### src/rtl/cell_output_scheduler.sv
// cell_output_scheduler: round-robin arbiter feeding one byte-serial
// cell serializer, with per-port enables, a sent counter and start timeout.
module cell_output_scheduler #(
  parameter int N_PORTS  = 4,
  parameter int CELL_W   = 53,
  parameter int START_TO = 4
) (
  input  logic                        clk,
  input  logic                        rst,
  input  logic [N_PORTS-1:0]          req_valid,
  input  logic [N_PORTS*CELL_W-1:0]   req_cell,
  output logic [N_PORTS-1:0]          req_ready,
  input  logic [N_PORTS-1:0]          port_en,
  input  logic                        ser_busy,
  output logic [CELL_W-1:0]           cell_out,
  output logic                        cell_valid,
  output logic [15:0]                 cells_sent,
  output logic                        err_start,
  input  logic                        err_clr
);

  localparam int PW = (N_PORTS > 1) ? $clog2(N_PORTS) : 1;

  typedef enum logic [1:0] {
    IDLE,
    ISSUE,
    WAIT_START,
    DRAIN
  } state_t;

  state_t            state;
  logic [PW-1:0]     ptr;
  logic [3:0]        timer;
  logic [15:0]       cnt;
  logic [N_PORTS-1:0] elig;
  logic [N_PORTS-1:0] grant_oh;
  logic [PW-1:0]     grant_idx;
  logic [PW-1:0]     cand;
  logic              grant_any;
  logic              go;

  assign elig       = req_valid & port_en;
  assign go         = (state == IDLE) && !ser_busy && grant_any;
  assign req_ready  = go ? grant_oh : '0;
  assign cells_sent = cnt;

  // Scan upward from the port after the last winner, wrapping at N_PORTS.
  always_comb begin
    grant_any = 1'b0;
    grant_idx = ptr;
    grant_oh  = '0;
    cand      = '0;
    for (int k = 1; k <= N_PORTS; k++) begin
      cand = PW'((int'(ptr) + k) % N_PORTS);
      if (!grant_any && elig[cand]) begin
        grant_any = 1'b1;
        grant_idx = cand;
      end
    end
    if (grant_any) grant_oh[grant_idx] = 1'b1;
  end

  // Grant / issue / start-watch / drain sequencing with registered outputs.
  // The start check fires once the incremented timer would reach
  // START_TO-1, so the error shows START_TO cycles after the issue strobe.
  always_ff @(posedge clk or posedge rst) begin
    if (rst) begin
      state      <= IDLE;
      ptr        <= PW'(N_PORTS - 1);
      timer      <= '0;
      cnt        <= '0;
      cell_out   <= '0;
      cell_valid <= 1'b0;
      err_start  <= 1'b0;
    end else begin
      cell_valid <= 1'b0;
      if (err_clr) err_start <= 1'b0;
      unique case (state)
        IDLE: begin
          if (go) begin
            cell_out   <= req_cell[int'(grant_idx)*CELL_W +: CELL_W];
            ptr        <= grant_idx;
            cell_valid <= 1'b1;
            state      <= ISSUE;
          end
        end
        ISSUE: begin
          timer <= '0;
          state <= WAIT_START;
        end
        WAIT_START: begin
          if (ser_busy) begin
            state <= DRAIN;
          end else if (int'(timer) + 2 >= START_TO) begin
            err_start <= 1'b1;
            state     <= IDLE;
          end else begin
            timer <= timer + 4'd1;
          end
        end
        DRAIN: begin
          if (!ser_busy) begin
            cnt   <= cnt + 16'd1;
            state <= IDLE;
          end
        end
        default: state <= IDLE;
      endcase
    end
  end

endmodule

### config.mk
export PLATFORM = asap7
export DESIGN_NAME = cell_output_scheduler
export DESIGN_NICKNAME = d
export VERILOG_FILES = /design/src/rtl/cell_output_scheduler.sv
export SDC_FILE = /design/constraint.sdc
export NUM_CORES = 1
export LEC_CHECK = 0
export ABC_AREA = 0
export ABC_CLOCK_PERIOD_IN_PS = 460
export BUFFER_PORTS_ARGS = -buffer_cell BUFx2_ASAP7_75t_R
export CAP_MARGIN = 30
export CORE_UTILIZATION = 49
export CORNER = TC
export CTS_CLUSTER_SIZE = 30
export DETAILED_ROUTE_END_ITERATION = 8
export GPL_ROUTABILITY_DRIVEN = 0
export PLACE_DENSITY = 0.86
export RECOVER_POWER = 25
export SETUP_SLACK_MARGIN = 30.0
export SYNTH_ARGS = -nofsm -noshare
export SYNTH_HDL_FRONTEND = slang
export SYNTH_SLANG_ARGS = --single-unit
### constraint.sdc
# times in ps, capacitances in fF
create_clock -name clk -period 460 [get_ports clk]
set_clock_uncertainty 15 [all_clocks]
set_input_delay 23 -clock clk [delete_from_list [all_inputs] [get_ports clk]]
set_output_delay 23 -clock clk [all_outputs]
set_load 1 [all_outputs]
# After elaboration in Yosys (flattened, before gate mapping)
# Cells that the tools add are included.
[classes] bitwise=2 shifts=1 eq_ne=8 reduce_logical=16 mul=1 addsub=7 n_mux=34 n_lt_le_gt_ge=7
[op_table] operator="variable part select 212 x 9 -> 53 bit" n=1
[op_table] operator="adder 16 x 1 -> 16 bit (second input constant)" n=1
[op_table] operator="two-way mux 2 bit" n=8
[op_table] operator="two-way mux 4 bit" n=4
[op_table] operator="less-than comparator 2 x 3 -> 1 bit (second input constant)" n=5
[op_table] operator="two-way mux 1 bit" n=15
[op_table] operator="binary-select mux 1 bit (select 2 bit)" n=4
[op_table] operator="multiplier 2 x 6 -> 8 bit (second input constant)" n=1
[op_table] operator="inequality test 2 bit (second input constant)" n=4
[op_table] operator="case mux 2 bit (4 select lines)" n=1
[op_table] operator="case mux 4 bit (2 select lines)" n=1
[op_table] operator="logical AND 1 bit" n=6
[op_table] operator="AND reduction 3 bit" n=2
[op_table] operator="adder 4 x 2 -> 5 bit (second input constant)" n=1
[op_table] operator="greater-or-equal comparator 5 x 3 -> 1 bit (second input constant)" n=1
[op_table] operator="adder 2 x 1 -> 2 bit (second input constant)" n=2
[op_table] operator="adder 2 bit (second input constant)" n=2
[op_table] operator="adder 4 x 1 -> 4 bit (second input constant)" n=1
[op_table] operator="bitwise AND 4 bit" n=1
[op_table] operator="== test 2 bit (second input constant)" n=2
[op_table] operator="logical NOT 1 bit" n=4
[op_table] operator="AND reduction 2 bit" n=2
[op_table] operator="inequality test 3 bit (second input constant)" n=1
[op_table] operator="demux 1 bit (select 2 bit)" n=1
[op_table] operator="5 further kinds" n=5
[word_totals] word_cells=83 output_inout_bits=75 input_bits=224 regBits=79

# Logic depth before layout (Yosys ltp)
[logic_depth] ltp_word=19 ltp_mapped=9 ltp_nobuf=6

# Least setup slack after synthesis
# No wires, ideal clock.
[synth_timing] kind="reg2reg" from="register ptr[1]" to="register cell_out[0]" path_buffers=3 setup_ps=28.2 synth_period_minus_slack_ps=395.7 stages_incl_launch_ff=10 t_arrival_ps=352.5 slack_ps=64.3 required_ps=416.8 path_cell_list="DFFASRHQNx1 INVx1 OR3x1 OA211x2 BUFx2 NOR2x1 BUFx2 BUFx2 AOI211x1 AOI221x1"
[synth_via] elab_chain_len=15 elab_cells_between_ends=30 cone_classes="add/sub: 4; mul: 1; shift: 1; mux: 16; reduce/logical: 8"
[synth_lines] item="from (decl)" line="32" text="logic [PW-1:0] ptr;"
[synth_lines] item="from (signal assigned)" line="69" text="ptr <= PW'(N_PORTS - 1);"
[synth_lines] item="from (signal assigned)" line="82" text="ptr <= grant_idx;"
[synth_lines] item="adder 2 x 1 -> 2 bit" line="54" text="cand = PW'((int'(ptr) + k) % N_PORTS);"
[synth_lines] item="binary-select mux 1 bit (select 2 bit)" line="55" text="if (!grant_any && elig[cand]) begin"
[synth_lines] item="two-way mux 1 bit (not written as such)" line="55"
[synth_lines] item="two-way mux 1 bit" line="55"
[synth_lines] item="logical NOT 1 bit" line="55"
[synth_lines] item="logical AND 1 bit" line="55"
[synth_lines] item="two-way mux 1 bit" line="55"
[synth_lines] item="logical NOT 1 bit" line="55"
[synth_lines] item="logical AND 1 bit" line="55"
[synth_lines] item="two-way mux 1 bit" line="55"
[synth_lines] item="logical NOT 1 bit" line="55"
[synth_lines] item="logical AND 1 bit" line="55"
[synth_lines] item="two-way mux 2 bit or two-way mux 1 bit (tied branches)" line="55"
[synth_lines] item="multiplier 2 x 6 -> 8 bit or logical AND 1 bit (tied branches)" line="81, 43"
[synth_lines] item="variable part select 212 x 9 -> 53 bit or AND reduction 2 bit (tied branches)"
[synth_lines] item="to (signal assigned)" line="81" text="cell_out <= req_cell[int'(grant_idx)*CELL_W +: CELL_W];"
[synth_lines] item="to (decl)" line="15" text="output logic [CELL_W-1:0] cell_out,"
# Several ways; a longest one is shown, not always the timed one. The select of a mux whose other input is x is not followed.
# A chain may end at the register's enable or synchronous reset.

# Worst setup path in the final report
[layout_timing] from="register ptr[0]" to="output port req_ready[0]"
[layout_via] elab_chain_len=19 elab_cells_between_ends=34 cone_classes="add/sub: 4; order compare: 2; mux: 20; reduce/logical: 8"
[layout_lines] item="adder 2 x 1 -> 2 bit" line="54"
[layout_lines] item="binary-select mux 1 bit (select 2 bit)" line="55"
[layout_lines] item="two-way mux 1 bit (not written as such)" line="55"
[layout_lines] item="two-way mux 1 bit" line="55"
[layout_lines] item="logical NOT 1 bit" line="55"
[layout_lines] item="logical AND 1 bit" line="55"
[layout_lines] item="two-way mux 1 bit" line="55"
[layout_lines] item="logical NOT 1 bit" line="55"
[layout_lines] item="(+3 left out)"
[layout_lines] item="logical AND 1 bit" line="55"
[layout_lines] item="two-way mux 2 bit" line="55"
[layout_lines] item="less-than comparator 2 x 3 -> 1 bit (not written as such) or greater-or-equal comparator 2 x 1 -> 1 bit (tied branches)" line="60" text="if (grant_any) grant_oh[grant_idx] = 1'b1;"
[layout_lines] item="logical AND 1 bit (not written as such)" line="60"
[layout_lines] item="two-way mux 1 bit (not written as such)" line="60"
[layout_lines] item="demux 1 bit (select 2 bit)" line="60"
[layout_lines] item="two-way mux 4 bit" line="60"
[layout_lines] item="two-way mux 4 bit *" line="44" text="assign req_ready = go ? grant_oh : '0;"
[layout_lines] item="to (decl)" line="12" text="output logic [N_PORTS-1:0] req_ready,"
# Every way passes the cells marked *; elsewhere a longest branch is shown, timed or not. The select of a mux whose other input is x is not followed.

==> summary.txt <==
Run
  – Max cap viols: 0

Critical path
  – CP max FO: 107
  – Worst r2r src: ptr[0]
  – Worst setup path start: ptr[0]
  – Critical Path Sink Type: output port
  – Crit path required time: 422 ps
  – Arr. time, crit path: 491 ps
  – Crit Path Class: reg -> out
  – Crit start category: flip-flop

Yosys
  – Syn Area/Cell: 0.147 um2
  – Cells after Synth: 620
  – Asr flop ratio synth: 100%
  – Xor/xnor share of the synthesized area: 2.13%
  – Yosys top cell area share: 32.8%
  – Top post-synthesis cells by area: DFFASRHQNx1, AOI211x1, OA21x2
  – Largest family of logic cells by synthesized area: compound AO/OA/AOI/OAI gates
  – Simple-gate share of the synthesized area: 9.28%
  – Seq cells post-synth: 79
  – Cell area after synthesis: 91.2 um2
  – Biggest area consumer among synthesized cells: DFFASRHQNx1
  – Post-synthesis compound-gate area fraction: 46.6%
  – Seq/Total Area, Yosys: 32.8%
  – Count leader, synth: OA21x2
  – Unique masters post-synth: 22
  – YS warnings: 1
  – Synth top cells by count: OA21x2, AOI211x1, INVx1
  – Synth Flop Type: DFFASRHQNx1
  – Adder-cell share of the synthesized area: 0%

Power
  – Pleak: 0.101 uW
  – Power Dens Cells: 10,800 nW/um2
  – Worst-case vdd ir drop: 0.00340 V

Floorplan
  – Row Count: 50
  – Die area: 245 um2
  – Die Ht: 15.6 um
  – Core ar.: 184 um2
  – Initial Util: 49.6%
  – Die W: 15.6 um
  – IO Count: 299

Cells and area
  – # diodes: 0
  – Multi-input gate area: 52.9 um2
  – Fin cells: 1,363
  – Finished Cell Area: 140 um2
  – Share of cells above drive strength 1: 64.9%
  – Nets: 1,482
  – Fillers: 760
  – Area Growth Syn to Fin: 54.0%
  – Reg area: 29.9 um2

Clocking
  – Reg clk slew, reported paths: 27 ps
  – Deepest clock path buffer count: 2
  – H-tree levels: 3
  – Num CTS Buffers: 9
  – CTS Sinks: 79
  – CTS tree: built
  – Root buffer cell: BUFx4
  – Latest clock arrival within the worst-skew pair: 66 ps

Drt
  – Post-Route WL: 2980 um
  – Vias per inst: 6.86
  – Final antenna-violating net count: 0
  – Routed WL per cell: 2.18 um
  – Pre-Repair DR Iteration Count: 4
  – Starting DRC count in detailed routing: 152
  – M4 WL post-DR: 356 um
  – Post-route M2 wirelength: 866 um
  – Drt drc: 0
  – Wire length on M3: 1500 um
  – Routed vias: 9,348

Global routing
  – Tot GR Track Use: 13.3%
  – Largest net degree at the start of global routing: 110
  – Total gr overflow: 0
  – Vias in the first global route: 8,690
  – First-pass GRT wire length: 4210 um

Place
  – Placed Area: 117 um2
  – Hpwl dp: 1780 um
  – Count of buffers from port buffering: 298
  – Inst Count DP: 1,047

STA
  – Tmin final: 529 ps
  – Worst Max-Slew Pin Slew: 368 ps
  – Final hold violations: 0
  – Unrepaired setup endpoints after global routing: true
  – Final worst slack: -68.8 ps
  – Fmax: 1890 MHz
  – Slew Viols, Final: 46
  – Crit share post-route: 115%
  – Slew margin rel.: -14.9%
  – Endpoints failing setup: 34
  – Setup TNS: -837 ps

Outcome
  – Status: complete, but fails checks
  – Failing checks: slew limit, setup timing

Worst hold path
  – Worst Min Path Start: req_cell[65]
  – Hold Crit Class: in -> reg
[cell type report]
class,instances,share of cell area [%]
Clock buffer,11,0.945
Sequential cell,79,21.3
Tap cell,100,2.08
Timing Repair Buffer,614,32.6
Multi-Input combinational cell,394,37.7
Inverter,81,2.54
Clock inverter,5,0.332
Tie cell,79,2.46
[registers in the layout, indices dropped and copies added (netlist names)]
register	cells
timer	4
state	2
cells_sent	16
cell_valid	1
err_start	1
ptr	2
cell_out	53
[power by group]
part,total (uW),switching [uW],leakage [uW],internal (uW)
clock network,138,78.8,0.00225,59.4
registers,380,55.4,0.0146,325
logic,996,502,0.0838,494
total,1510,636,0.101,878
[through the flow]
step	setup slack (ps)	total power, uW	hold WS [ps]	utilization (%)
3_3_place_gp	57.4	1160	21.5	63.4
2_1_floorplan	64.3	988	4.61	-
5_1_grt	-39.8	1560	0.0227	76.4
6_report	-68.8	1510	1.86	76.4
4_1_cts	31.9	1440	-25.2	73.0
3_5_place_dp	53.6	1170	23.3	63.4
[worst max-delay path: stages (launching register included)]
cell         delay (ps)
DFFASRHQNx1          74
AND3x1               24
OR3x1                34
OA211x2              45
BUFx12f              25
OR3x1                81
NOR2x1               14
BUFx2                22
[metal layers]
layer	up-vias	part of all wire, %	GRT usage (%)
M1	3444	-	-
M2	4895	29	26.2
M3	769	50	27.3
M4	234	12	4.60
M5	4	8.3	6.95
M6	2	0	0
M7	-	0.10	0
[cell usage in the layout (no fill, tap or decap), types with 5 or more instances in the layout]
| master | count |
|---|---|
| AO21x1 | 5 |
| OAI21x1 | 7 |
| BUFx3 | 8 |
| XNOR2x2 | 11 |
| DFFASRHQNx1 | 79 |
| OA21x2 | 111 |
| BUFx6f | 6 |
| TIEHIx1 | 79 |
| NOR2x1 | 7 |
| OR3x1 | 9 |
| AND2x2 | 60 |
| AOI211x1 | 106 |
| INVx1 | 79 |
| AOI221x1 | 53 |
| BUFx4 | 9 |
| AND3x1 | 6 |
| BUFx2 | 596 |
[repair_timing]
action,4_1_cts,5_1_grt
pin swaps,0,5
hold endpoints to repair,87,54
hold buffers,215,82
setup endpoints to repair,4,45
setup buffers,0,3
resized for setup,4,7
[cell families after synthesis]
| group | after synthesis |
|---|---|
| simple gates | 95 |
| compound gates | 287 |
| xor+xnor | 12 |
| buf+inv | 146 |
| other cells | 1 |
| flops | 79 |
[final timing paths]
path,to,slack [ps],cells after the start
max,req_ready[0],-69,7
min,cell_out[12],2,5
min in group asynchronous,cell_out[16],45,4
max reg2reg,cell_out[44],-41,9
min reg2reg,timer[3],45,1
max in group asynchronous,cells_sent[1],177,5
Power figures use the tool's default switching activity.
